## src/rtl/axis_spi_master.sv

```systemverilog
// AXI-Stream to SPI master bridge.
// Each TX word from s_axis is shifted out MSB-first on MOSI while MISO is
// shifted in, and the received word is returned on m_axis. tuser picks the
// chip select for a frame, and tlast=0 keeps that chip select low for the
// next word. SCK, CS_N and MOSI all come straight from flops.
// With CPHA=0, MISO is captured one clk after the leading SCK edge, while SCK
// is still at !CPOL. The slave holds the bit until the trailing edge. On a
// back-to-back word, MOSI changes on the same clk as SHIFT entry, so looped-back
// data is still captured correctly.
module axis_spi_master #(
    parameter int DATA_WIDTH = 32,
    parameter int NUM_CS     = 4,
    parameter int CLK_DIV    = 4,
    parameter int CPOL       = 0,
    parameter int CPHA       = 0,
    parameter int CS_SETUP   = 2,
    parameter int CS_HOLD    = 2
) (
    input  logic                                          clk,
    input  logic                                          resetn,
    input  logic [31:0]                                   s_axis_tdata,
    input  logic [((NUM_CS > 1) ? $clog2(NUM_CS) : 1)-1:0] s_axis_tuser,
    input  logic                                          s_axis_tlast,
    input  logic                                          s_axis_tvalid,
    output logic                                          s_axis_tready,
    output logic [31:0]                                   m_axis_tdata,
    output logic                                          m_axis_tvalid,
    input  logic                                          m_axis_tready,
    output logic                                          MOSI,
    input  logic                                          MISO,
    output logic                                          SCK,
    output logic [NUM_CS-1:0]                             CS_N,
    output logic                                          busy
);

    localparam int   SEL_W    = (NUM_CS > 1) ? $clog2(NUM_CS) : 1;
    localparam int   HALF     = CLK_DIV / 2;
    localparam int   CNT_W    = 16;
    localparam logic SCK_IDLE = 1'(CPOL);
    localparam logic [5:0] LAST_BIT = 6'(DATA_WIDTH - 1);

    typedef enum logic [2:0] {IDLE, SETUP, SHIFT, CONT, HOLD} state_t;

    state_t                 state_q, state_d;
    logic [CNT_W-1:0]       cnt_q, cnt_d;
    logic [5:0]             bit_q, bit_d;
    logic                   ready_en_q;
    logic [SEL_W-1:0]       sel_q, sel_d;
    logic                   last_q;
    logic                   sck_q, sck_d;
    logic [NUM_CS-1:0]      cs_n_q, cs_n_d;
    logic                   mosi_q;
    logic                   m_valid_q;
    logic [31:0]            m_data_q;
    logic                   s_hs, m_hs;
    logic                   cs_on_d, mosi_en_d, lead_d, trail, sample, shift, emit;
    logic [DATA_WIDTH-1:0]  din, tx_sr, rx_sr;
    logic                   unused_tdata;

    assign din           = s_axis_tdata[DATA_WIDTH-1:0];
    assign unused_tdata  = ^s_axis_tdata;
    assign s_axis_tready = ready_en_q && !m_valid_q && (state_q == IDLE || state_q == CONT);
    assign s_hs          = s_axis_tvalid && s_axis_tready;
    assign m_hs          = m_valid_q && m_axis_tready;
    assign busy          = (state_q != IDLE);
    assign SCK           = sck_q;
    assign CS_N          = cs_n_q;
    assign MOSI          = mosi_q;
    assign m_axis_tvalid = m_valid_q;
    assign m_axis_tdata  = m_data_q;

    // State register: FSM state, shared phase/delay counter and bit index
    always_ff @(posedge clk or negedge resetn) begin
        if (!resetn) begin
            state_q <= IDLE;
            cnt_q   <= '0;
            bit_q   <= '0;
        end else begin
            state_q <= state_d;
            cnt_q   <= cnt_d;
            bit_q   <= bit_d;
        end
    end

    // Next-state logic; cnt counts SETUP cycles, clk cycles within an SCK period, or HOLD cycles
    always_comb begin
        state_d = state_q;
        cnt_d   = cnt_q;
        bit_d   = bit_q;
        unique case (state_q)
            IDLE: if (s_hs) begin
                cnt_d   = '0;
                bit_d   = '0;
                state_d = (CS_SETUP == 0) ? SHIFT : SETUP;
            end
            SETUP: if (cnt_q == CNT_W'(CS_SETUP - 1)) begin
                state_d = SHIFT;
                cnt_d   = '0;
            end else begin
                cnt_d = cnt_q + CNT_W'(1);
            end
            SHIFT: if (cnt_q == CNT_W'(CLK_DIV - 1)) begin
                cnt_d = '0;
                if (bit_q == LAST_BIT) state_d = last_q ? HOLD : CONT;
                else                   bit_d   = bit_q + 6'd1;
            end else begin
                cnt_d = cnt_q + CNT_W'(1);
            end
            CONT: if (s_hs) begin
                state_d = SHIFT;
                cnt_d   = '0;
                bit_d   = '0;
            end
            HOLD: if (cnt_q == CNT_W'(CS_HOLD)) begin
                state_d = IDLE;
                cnt_d   = '0;
            end else begin
                cnt_d = cnt_q + CNT_W'(1);
            end
            default: state_d = IDLE;
        endcase
    end

    // Output decode: next values of the registered pins plus shift/sample strobes
    always_comb begin
        sel_d     = (state_q == IDLE && s_hs) ? s_axis_tuser : sel_q;
        cs_on_d   = (state_d == SETUP) || (state_d == SHIFT) || (state_d == CONT) ||
                    (state_d == HOLD && cnt_d < CNT_W'(CS_HOLD));
        cs_n_d    = '1;
        for (int i = 0; i < NUM_CS; i++) cs_n_d[i] = !(cs_on_d && (sel_d == SEL_W'(i)));
        sck_d     = (state_d == SHIFT && cnt_d < CNT_W'(HALF)) ? !SCK_IDLE : SCK_IDLE;
        mosi_en_d = (state_d == SETUP) || (state_d == SHIFT) || (state_d == CONT);
        lead_d    = (state_d == SHIFT) && (cnt_d == '0);
        trail     = (state_q == SHIFT) && (cnt_q == CNT_W'(HALF - 1));
        sample    = (CPHA == 0) ? ((state_q == SHIFT) && (cnt_q == '0)) : trail;
        shift     = (CPHA == 0) ? (trail && bit_q != LAST_BIT) : lead_d;
        emit      = (state_q == SHIFT) && (bit_q == LAST_BIT) && (cnt_q == CNT_W'(HALF));
    end

    // Registered pins, frame attributes and the RX output word
    always_ff @(posedge clk or negedge resetn) begin
        if (!resetn) begin
            ready_en_q <= 1'b0;
            sck_q      <= SCK_IDLE;
            cs_n_q     <= '1;
            mosi_q     <= 1'b0;
            sel_q      <= '0;
            last_q     <= 1'b0;
            m_valid_q  <= 1'b0;
            m_data_q   <= '0;
        end else begin
            ready_en_q <= 1'b1;
            sck_q      <= sck_d;
            cs_n_q     <= cs_n_d;
            sel_q      <= sel_d;
            if (s_hs) last_q <= s_axis_tlast;
            if (!mosi_en_d)
                mosi_q <= 1'b0;
            else if (s_hs)
                mosi_q <= (CPHA == 0 || lead_d) ? din[DATA_WIDTH-1] : 1'b0;
            else if (shift)
                mosi_q <= tx_sr[DATA_WIDTH-1];
            if (emit) begin
                m_valid_q <= 1'b1;
                m_data_q  <= 32'(rx_sr);
            end else if (m_hs) begin
                m_valid_q <= 1'b0;
            end
        end
    end

    // Shift registers; tx_sr holds the bits not yet driven on MOSI
    always_ff @(posedge clk) begin
        if (s_hs)
            tx_sr <= (CPHA == 0 || lead_d) ? (din << 1) : din;
        else if (shift)
            tx_sr <= tx_sr << 1;
        if (sample)
            rx_sr <= {rx_sr[DATA_WIDTH-2:0], MISO};
    end

endmodule

```

## config.mk

```make
export PLATFORM = ihp-sg13g2
export DESIGN_NAME = axis_spi_master
export DESIGN_NICKNAME = d
export VERILOG_FILES = /design/src/rtl/axis_spi_master.sv
export SDC_FILE = /design/constraint.sdc
export NUM_CORES = 1
export LEC_CHECK = 0
export ABC_AREA = 1
export BUFFER_PORTS_ARGS = -buffer_cell sg13g2_buf_1
export CAP_MARGIN = 20
export CORE_MARGIN = 20
export CORE_UTILIZATION = 45
export DETAILED_ROUTE_END_ITERATION = 8
export PLACE_DENSITY = 0.76
export RECOVER_POWER = 50
export SLEW_MARGIN = 20
export SYNTH_ARGS = -nofsm -noshare
export SYNTH_HDL_FRONTEND = slang
export SYNTH_SLANG_ARGS = --single-unit
```

## constraint.sdc

```tcl
create_clock -name clk -period 2.2 [get_ports clk]
set_input_delay 0.55 -clock clk [delete_from_list [all_inputs] [get_ports clk]]
set_output_delay 0.55 -clock clk [all_outputs]
set_load 0.01 [all_outputs]
```

==> results of run 1 <==
==> final timing paths <==
| path | from | to | slack (ns) | cells after the start |
|---|---|---|---|---|
| min | bit_q[5] | bit_q[5] | 0.28 | 2 |
| min in group asynchronous | resetn | m_axis_tdata[23] | 0.64 | 2 |
| max reg2reg | state_q[2] | CS_N[0] | 0.32 | 18 |
| min reg2reg | bit_q[5] | bit_q[5] | 0.28 | 2 |
| max | state_q[2] | CS_N[0] | 0.32 | 18 |
| max in group asynchronous | resetn | cnt_q[7] | 1.15 | 3 |
==> logic make-up after synthesis <==
family / synth area share [%]
flip-flops: 58.5
AO/OA/AOI/OAI: 12.8
buffers and inverters: 7.76
multiplexers: 0.165
AND/OR/NAND/NOR: 20.4
other: 0.0662
XOR/XNOR: 0.265
==> area by class of cell <==
type	instances	area share [%]
clock buffers	49	11.0
flip-flops and latches	131	46.7
clock inverters	3	0.119
repair buffers	138	7.45
inverters	111	4.45
tie cells	64	3.38
multi-input cells	432	26.9
==> routing by layer <==
layer   track usage, %  up-vias  part of all wire, %
Metal2            15.8     2056                   55
Metal5               0        -                    0
Metal1               -     2723                    -
Metal3            10.4       64                   43
Metal4               0        0                  1.3
==> cells in the final DEF, fill, tap and decap left out, types with 2 or more instances in the layout <==
cell type / instances
buf_8: 33
nor3_2: 6
nand2_1: 140
buf_16: 16
buf_1: 129
nor2b_1: 7
nor3_1: 5
nand3_1: 20
nand2_2: 9
nor2b_2: 5
buf_2: 8
inv_1: 112
nand2b_1: 6
nor2_1: 61
a21oi_1: 46
and3_1: 2
nor2_2: 2
nand3b_1: 2
nand4_1: 7
dfrbpq_1: 131
xnor2_1: 2
o21ai_1: 108
tiehi: 64
==> critical path, stage by stage, from the launching register on <==
cell      delay (ns)
dfrbpq_1        0.21
inv_1           0.08
nand3_1         0.09
nand2_1         0.08
o21ai_1         0.08
nand2_1         0.09
buf_1           0.11
buf_1           0.14
nand2_1         0.07
nand3_1         0.09
nor2_1          0.07
nand2_1         0.07
nor2_1          0.08
nand3_1         0.11
nor3_2          0.10
nand3_1         0.11
nand2_2         0.06
nand2_2         0.07
nor2b_2         0.05
==> power breakdown <==
part | total [W] | switching [W] | internal, W
combinational | 0.0000500 | 0.0000359 | 0.0000140
sequential | 0.00311 | 0.000000275 | 0.00311
clock | 0.00300 | 0.000842 | 0.00215
total | 0.00616 | 0.000878 | 0.00528
==> state kept, by name (all words and copies together), names as in the netlist <==
signal         cells
tx_sr             31
last_q             1
m_axis_tdata      32
sel_q              2
CS_N               4
state_q            3
rx_sr             32
ready_en_q         1
cnt_q             16
SCK                1
MOSI               1
m_axis_tvalid      1
bit_q              6
==> per-stage QoR <==
stage / instances / setup WS, ns / utilization (%) / power [W] / instance area [um^2]
final: 928 / 0.323 / 58.4 / 0.00616 / 13700
after global routing: 928 / 0.0948 / 58.4 / 0.00632 / 13700
after CTS: 928 / 0.337 / 58.4 / 0.00620 / 13700
after detailed placement: 876 / 0.135 / 51.9 / 0.00318 / 12200
after global placement: 876 / 0.182 / 51.9 / 0.00318 / 12200
after floorplan: 769 / 0.456 / - / 0.00315 / 11400
==> synth_stat cells <==
cell,instances
and2_1,1
nor2_1,61
nand3_1,20
nand4_1,7
nor2_2,2
nand3b_1,2
dfrbpq_1,131
tiehi,1
buf_4,2
buf_1,29
inv_4,1
nor3_1,5
nor2b_1,7
a22oi_1,1
nor3_2,6
and3_1,2
nand2_1,140
o21ai_1,108
xnor2_1,2
nand2_2,9
nand2b_2,1
mux2_1,1
inv_2,1
nand2b_1,6
inv_1,109
a21oi_1,46
nor2b_2,5
==> flow_summary_export.csv, run 1 <==
group,metric,value,unit
synthesis,synth_top_area_share,58.5,%
layout,final-seq-area,6420,um^2
routing,detail-route-antenna-nets,0,
clocking,cts_tree,"done",
timing,worst_pin_slew,0.363,ns
global_routing,grt_max_degree,17,
global_routing,antenna_found_initial,0,
worst_setup_path,critPathKind,"register to register",
worst_setup_path,critical_path_arrival,2.12,ns
power_and_ir_drop,powerDensity,449,nW/um^2
power_and_ir_drop,p_leak,689,nW
clocking,clkSlewWorstSetupHoldPaths,0.02,ns
layout,syn_to_final_growth,25.2,%
clocking,cts_root_buf,"buf_8",
clocking,cts_num_sinks,131,
timing,fin_crit,1.88,ns
routing,first_pass_iters,4,
synthesis,yosys_warnings,1,
timing,finalHoldViolations,0,
synthesis,ys_seq_area_share,58.5,%
global_routing,grt_pass1_wl,29100,um
timing,drv_slew,0,
clocking,cts-hold-fix-buffers,0,
routing,dr_wl_metal4,225,um
layout,fillCellCount,1280,
routing,vias,4843,
worst_setup_path,crit_path_end_kind,"register",
synthesis,synth_area,11000,um^2
worst_setup_path,worstPathRequired,2.44,ns
global_routing,grt.overflow.total,0,
synthesis,ys_ff_latch,131,
die,start_util,46.6,%
outcome,violations,"fanout limit",
outcome,status,"finished, violations left",
routing,metal2Wirelength,9770,um
routing,drtIter0Drc,242,
die,die_area,38500,um^2
die,core_region_area,23500,um^2
timing,skew,0.00717,ns
layout,final_nets,967,
timing,setup-tns-final,0,ns
die,taps,0,
job,drv_cap,0,
synthesis,synth_largest_area_cell,"dfrbpq_1",
timing,fmax,0.533,GHz
synthesis,ys_types,27,
routing,routed_via_density,5.22,
timing,rsz0062_at_grt,"false",
die,ios,81,
layout,num_antenna_cells,0,
placed_design,gp_congestion,0.540,
routing,wl_per_cell,19.0,um
placed_design,hpwl,13400,um
clocking,cts.path.max_buffers,3,
die,die-height,196,um
routing,dr_wl_metal3,7670,um
global_routing,grt_pass1_vias,4898,
power_and_ir_drop,peakVddDrop,5720,uV
timing,hold_ws,0.276,ns
clocking,cts_resized,0,
clocking,numCtsBuffers,49,
routing,drc,0,
timing,fin_crit_sh,85.3,%
placed_design,port_buffers,80,
die,rows,40,
worst_setup_path,critical_path.max_fanout,7,
worst_setup_path,startpoint_type,"register",
layout,multi_input_area,3690,um^2
worst_hold_path,hp-class,"register to register",
die,die_width,196,um
clocking,clk_latency,0.37,ns
synthesis,synth_cells,706,
timing,setup_violations,0,
layout,drive_gt1_share,8.94,%
timing,drv_fanout,1,
clocking,htreeDepth,5,
timing,relSlewSlack,85.5,%
clocking,post-cts-setup-buffer-count,0,
synthesis,synth_area_leaders,"dfrbpq_1 (59%), nand2_1 (9.3%), o21ai_1 (8.9%), inv_1 (5.4%), nor2_1 (4.0%)",
synthesis,syn_area_per_cell,15.5,um^2
routing,totalWireLength,17700,um
global_routing,grt_usage,6.39,%
Note: power is estimated with default switching activity, not from simulation.
==> inputs of run 2 (changes only) <==
CORE_UTILIZATION = 55   (was 45)
PLACE_DENSITY = 0.89   (was 0.76)
==> run 2 against run 1 <==
  * Critical path depth shrank 4
  * Sequential cell count is the same
  * Cell area shrank 0.11%
  * Worst setup slack lost 0.096 ns
  * Total power grew 0.39%
  * Clock-buffer cell count is the same
  * The flow still finishes with violations (fanout limit)
  * Largest cell class unchanged
  * Critical path type unchanged
  * Via count grew 6.4%
  * Clock skew is essentially flat
  * Non-clock buffer count grew 1
  * Register-to-register slack lost 0.096 ns
==> flow_summary_export.csv, run 2 (synthesized netlist as in run 1, its figures left out) <==
group,metric,value,unit
clocking,clkSlewWorstSetupHoldPaths,0.03,ns
routing,dr_wl_metal3,7910,um
layout,drive_gt1_share,7.97,%
clocking,cts_resized,0,
placed_design,dp_cells,877,
die,rows,36,
layout,layout_commonest_cell,"nand2_1",
worst_setup_path,startpoint_type,"register",
layout,multi_input_area,3690,um^2
clocking,htreeDepth,5,
power_and_ir_drop,pwr-share-seq,50.3,%
power_and_ir_drop,netSwitchingFraction,14.6,%
die,die_width,181,um
timing,fin_crit,1.97,ns
worst_setup_path,startpoint,"cnt_q[1]",
placed_design,gp_congestion,0.559,
clocking,cts_tree,"done",
clocking,cts-hold-fix-buffers,0,
worst_setup_path,rrSetupSlack,0.23,ns
layout,final-seq-area,6420,um^2
worst_setup_path,r2r.worst_path.cells,14,
power_and_ir_drop,p_switching,0.000902,W
timing,skew,0.00697,ns
power_and_ir_drop,p_comb_share,0.8,%
worst_setup_path,critical_path_arrival,2.21,ns
placed_design,place_area,12200,um^2
worst_setup_path,r2r-end,"CS_N[0]",
worst_hold_path,hp-class,"register to register",
worst_setup_path,worstReg2RegStart,"cnt_q[1]",
worst_setup_path,critical_path.max_fanout,6,
outcome,violations,"fanout limit",
clocking,cts_root_buf,"buf_8",
power_and_ir_drop,powerDensity,451,nW/um^2
timing,fin_crit_sh,89.7,%
placed_design,hpwl,14400,um
global_routing,grt_pass1_vias,5010,
die,core_region_area,19100,um^2
layout,num_antenna_cells,0,
worst_setup_path,cp-endpoint,"CS_N[0]",
layout,fillCellCount,849,
routing,drtIter0Drc,283,
clocking,numCtsBuffers,49,
power_and_ir_drop,internal-power,0.00528,W
timing,relSlewSlack,87.3,%
worst_hold_path,hold_start,"bit_q[4]",
die,die-height,181,um
routing,first_pass_iters,4,
timing,finalHoldViolations,0,
timing,drv_slew,0,
routing,dr_wl_metal4,854,um
layout,syn_to_final_growth,25.0,%
timing,worst_pin_slew,0.319,ns
clocking,cts_num_sinks,131,
timing,fmax,0.507,GHz
clocking,clk_latency,0.36,ns
timing,rsz0062_at_grt,"false",
global_routing,antenna_found_initial,0,
power_and_ir_drop,power,0.00618,W
global_routing,grt_pass1_wl,31900,um
routing,drc,0,
die,ios,81,
worst_setup_path,crit_path_end_kind,"register",
timing,drv_fanout,1,
layout,design_area,13700,um^2
die,die_area,32800,um^2
routing,routed_via_density,5.55,
clocking,post-cts-setup-buffer-count,0,
worst_setup_path,worstPathRequired,2.43,ns
die,start_util,57.3,%
routing,wl_per_cell,21.5,um
global_routing,grt.overflow.total,0,
power_and_ir_drop,p_leak,438,nW
placed_design,port_buffers,80,
routing,detail-route-antenna-nets,0,
routing,vias,5154,
power_and_ir_drop,pwr-share-clk,48.8,%
layout,finalNonFillerCells,929,
routing,metal2Wirelength,11200,um
outcome,status,"finished, violations left",
worst_setup_path,critPathKind,"register to register",
die,taps,0,
timing,setup-tns-final,0,ns
timing,setup_violations,0,
clocking,cts.path.max_buffers,3,
job,drv_cap,0,
power_and_ir_drop,peakVddDrop,4150,uV
routing,totalWireLength,20000,um
layout,final_nets,968,
layout,layout_common_cells,"nand2_1 (140), buf_1 (139), dfrbpq_1 (131)",
global_routing,grt_usage,8.24,%
global_routing,grt_max_degree,17,
## run 2: changes by cell type in the layout (fill, tap and decap cells not counted)
| cell | before | now |
|---|---|---|
| buf_1 | 129 | 139 |
| buf_4 | 1 | 0 |
| buf_2 | 8 | 0 |
## run 2: worst min-delay path by stage
stage          slack, ns  depth (start not counted)        to
6_report            0.28                          2  bit_q[4]
5_1_grt             0.30                          2  bit_q[5]
4_1_cts             0.28                          2  bit_q[5]
3_5_place_dp        0.28                          2  bit_q[5]
3_3_place_gp        0.27                          2  bit_q[5]
2_1_floorplan       0.26                          2  bit_q[5]
## run 2: cell type report
type,instances,share of cell area [%]
clock buffer,49,11.0
clock inverter,3,0.119
inverter,111,4.46
timing repair buffer,139,7.36
multi-input combinational,432,26.9
sequential,131,46.8
tie,64,3.39
## run 2: critical path, cell delays in order (launching register included)
cell and delay [ns]:
dfrbpq_1 0.25, nand3_1 0.18, nor3_2 0.15, nand4_1 0.25, nor2_2 0.13, nand4_1 0.19
nand2_1 0.07, nor2_1 0.05, nor2b_2 0.06, nand3_1 0.10, nor3_2 0.11, nand3_1 0.12
nand2_2 0.06, nand2_2 0.07, nor2b_2 0.06
## run 2: metrics by stage
step / util, % / setup WS, ns / hold WS (ns)
2_1_floorplan: - / 0.456 / 0.257
3_3_place_gp: 63.8 / 0.232 / 0.268
3_5_place_dp: 63.8 / 0.162 / 0.276
4_1_cts: 71.7 / 0.253 / 0.283
5_1_grt: 71.7 / 0.0574 / 0.297
6_report: 71.7 / 0.227 / 0.284
## run 2: power by group through the flow
| stage | clock network (W) | registers, W | logic [W] |
|---|---|---|---|
| global placement | 0 | 0.00313 | 0.0000490 |
| finish | 0.00302 | 0.00311 | 0.0000516 |
| global route | 0.00315 | 0.00311 | 0.0000579 |
| CTS | 0.00304 | 0.00311 | 0.0000501 |
| detailed placement | 0 | 0.00313 | 0.0000497 |
| floorplan | 0 | 0.00314 | 0.0000121 |
## run 2: routing by layer
layer | GRT usage, % | share of wire [%]
Metal2 | 22.5 | 56
Metal3 | 11.5 | 40
Metal4 | 0.341 | 4.3
Metal5 | 0 | 0
==> inputs of run 3 (changes only) <==
CTS_BUF_LIST = sg13g2_buf_4   (was not set)
MAX_ROUTING_LAYER = Metal4   (was not set)
==> run 3 against run 2 <==
  * The run still ends with fanout limit unresolved
  * Total power down 26%
  * Sequential cell count stayed put
  * Clock-buffer cell count did not move
  * Sequential power hardly changed
  * Non-clock buffer count unchanged
  * Global-route usage is 2.4 points higher
  * Clock skew grew 0.0071 ns
  * Critical path depth increased by 2
  * Via count fell by 4.2%
  * Maximum frequency grew 2.8%
  * Highest routed layer unchanged
==> flow_summary_export.csv, run 3 (synthesized netlist as in run 1, its figures left out) <==
group,metric,value,unit
routing,routed_via_density,5.31,
die,core_region_area,19100,um^2
timing,skew,0.0141,ns
layout,finalNonFillerCells,929,
timing,setup-tns-final,0,ns
worst_setup_path,worstPathRequired,2.44,ns
worst_setup_path,crit_path_end_kind,"register",
clocking,numCtsBuffers,49,
die,die_width,181,um
job,drv_cap,0,
timing,fmax,0.521,GHz
clocking,post-cts-setup-buffer-count,0,
timing,rsz0062_at_grt,"false",
layout,layout_commonest_cell,"nand2_1",
power_and_ir_drop,powerDensity,355,nW/um^2
outcome,status,"finished, violations left",
die,die-height,181,um
worst_setup_path,critical_path_arrival,2.16,ns
die,taps,0,
clocking,cts_num_sinks,131,
die,start_util,57.3,%
global_routing,grt_pass1_vias,4959,
layout,final_nets,968,
global_routing,antenna_found_initial,0,
power_and_ir_drop,peakVddDrop,6750,uV
placed_design,dp_cells,877,
global_routing,grt_max_degree,17,
clocking,clkSlewWorstSetupHoldPaths,0.03,ns
outcome,violations,"fanout limit",
die,die_area,32800,um^2
routing,totalWireLength,18700,um
layout,drive_gt1_share,7.97,%
clocking,clk_latency,0.37,ns
clocking,cts_root_buf,"buf_4",
timing,fin_crit,1.92,ns
timing,relSlewSlack,88.6,%
clocking,htreeDepth,5,
routing,detail-route-antenna-nets,0,
routing,drc,0,
worst_setup_path,critical_path.max_fanout,6,
die,rows,36,
layout,layout_common_cells,"nand2_1 (140), buf_1 (139), dfrbpq_1 (131)",
timing,fin_crit_sh,87.2,%
routing,vias,4937,
routing,wl_per_cell,20.1,um
routing,first_pass_iters,4,
layout,fillCellCount,945,
timing,finalHoldViolations,0,
clocking,cts_resized,0,
routing,drtIter0Drc,213,
clocking,cts-hold-fix-buffers,0,
global_routing,grt_pass1_wl,30200,um
timing,setup_violations,0,
die,ios,81,
worst_setup_path,critPathKind,"register to register",
clocking,cts_tree,"done",
placed_design,hpwl,14400,um
global_routing,grt.overflow.total,0,
power_and_ir_drop,power,0.00458,W
timing,drv_fanout,1,
placed_design,port_buffers,80,
timing,worst_pin_slew,0.285,ns
global_routing,grt_usage,10.7,%
layout,syn_to_final_growth,17.8,%
placed_design,gp_congestion,0.695,
power_and_ir_drop,p_leak,453,nW
clocking,cts.path.max_buffers,3,
worst_setup_path,startpoint_type,"register",
worst_hold_path,hp-class,"register to register",
timing,drv_slew,0,
layout,num_antenna_cells,0,
run 3: through the flow:
step	worst slack [ns]	cell area [um^2]	util [%]	hold slack (ns)
CTS	0.308	12900	67.6	0.287
global route	0.123	12900	67.5	0.302
global placement	0.232	12200	63.8	0.268
detailed placement	0.162	12200	63.8	0.276
finish	0.281	12900	67.5	0.288
floorplan	0.456	11400	-	0.257
run 3: area by class of cell:
cell class,count,area [um^2],share of cell area [%]
clock buffer,49,711,5.50
clock inverter,3,16.3,0.126
inverter,111,611,4.73
multi-input combinational,432,3690,28.6
sequential,131,6420,49.7
tie,64,464,3.60
timing repair buffer,139,1010,7.81
run 3: per-layer routing:
metal | GRT usage, % | share of wire (%) | routed length, um | vias to the layer above
Metal4 | 0 | 3.3 | 618 | 0
Metal1 | - | - | - | 2713
Metal3 | 11.3 | 41 | 7580 | 106
Metal5 | - | 0 | 0 | -
Metal2 | 20.6 | 56 | 10500 | 2118
run 3: worst paths after layout:
kind                                  from                to  slack [ns]  cells after the start
hold reg to reg            m_axis_tdata[6]   m_axis_tdata[6]        0.29                      2
setup / recovery                  cnt_q[1]           CS_N[0]        0.28                     16
max in group asynchronous           resetn        ready_en_q        1.13                      3
setup reg to reg                  cnt_q[1]           CS_N[0]        0.28                     16
hold / removal             m_axis_tdata[6]   m_axis_tdata[6]        0.29                      2
min in group asynchronous           resetn  m_axis_tdata[14]        0.52                      1
run 3: worst max-delay path, stage by stage, from the launching register on:
cell and delay, ns:
dfrbpq_1 0.26, nand2_2 0.11, nor3_2 0.13, nand3_1 0.17
nor3_2 0.09, nand3_1 0.17, nor3_2 0.13, nand3_1 0.17
nand2_2 0.06, nand2_2 0.06, nand2_1 0.06, inv_2 0.03
nor2_2 0.07, nand3_1 0.11, nand2_2 0.07, nand2_2 0.07
nor2b_2 0.05
run 3: where the power goes:
group	internal (W)	switching, W
clock	0.000814	0.000616
sequential	0.00310	0.000000259
combinational	0.0000140	0.0000365
total	0.00393	0.000653
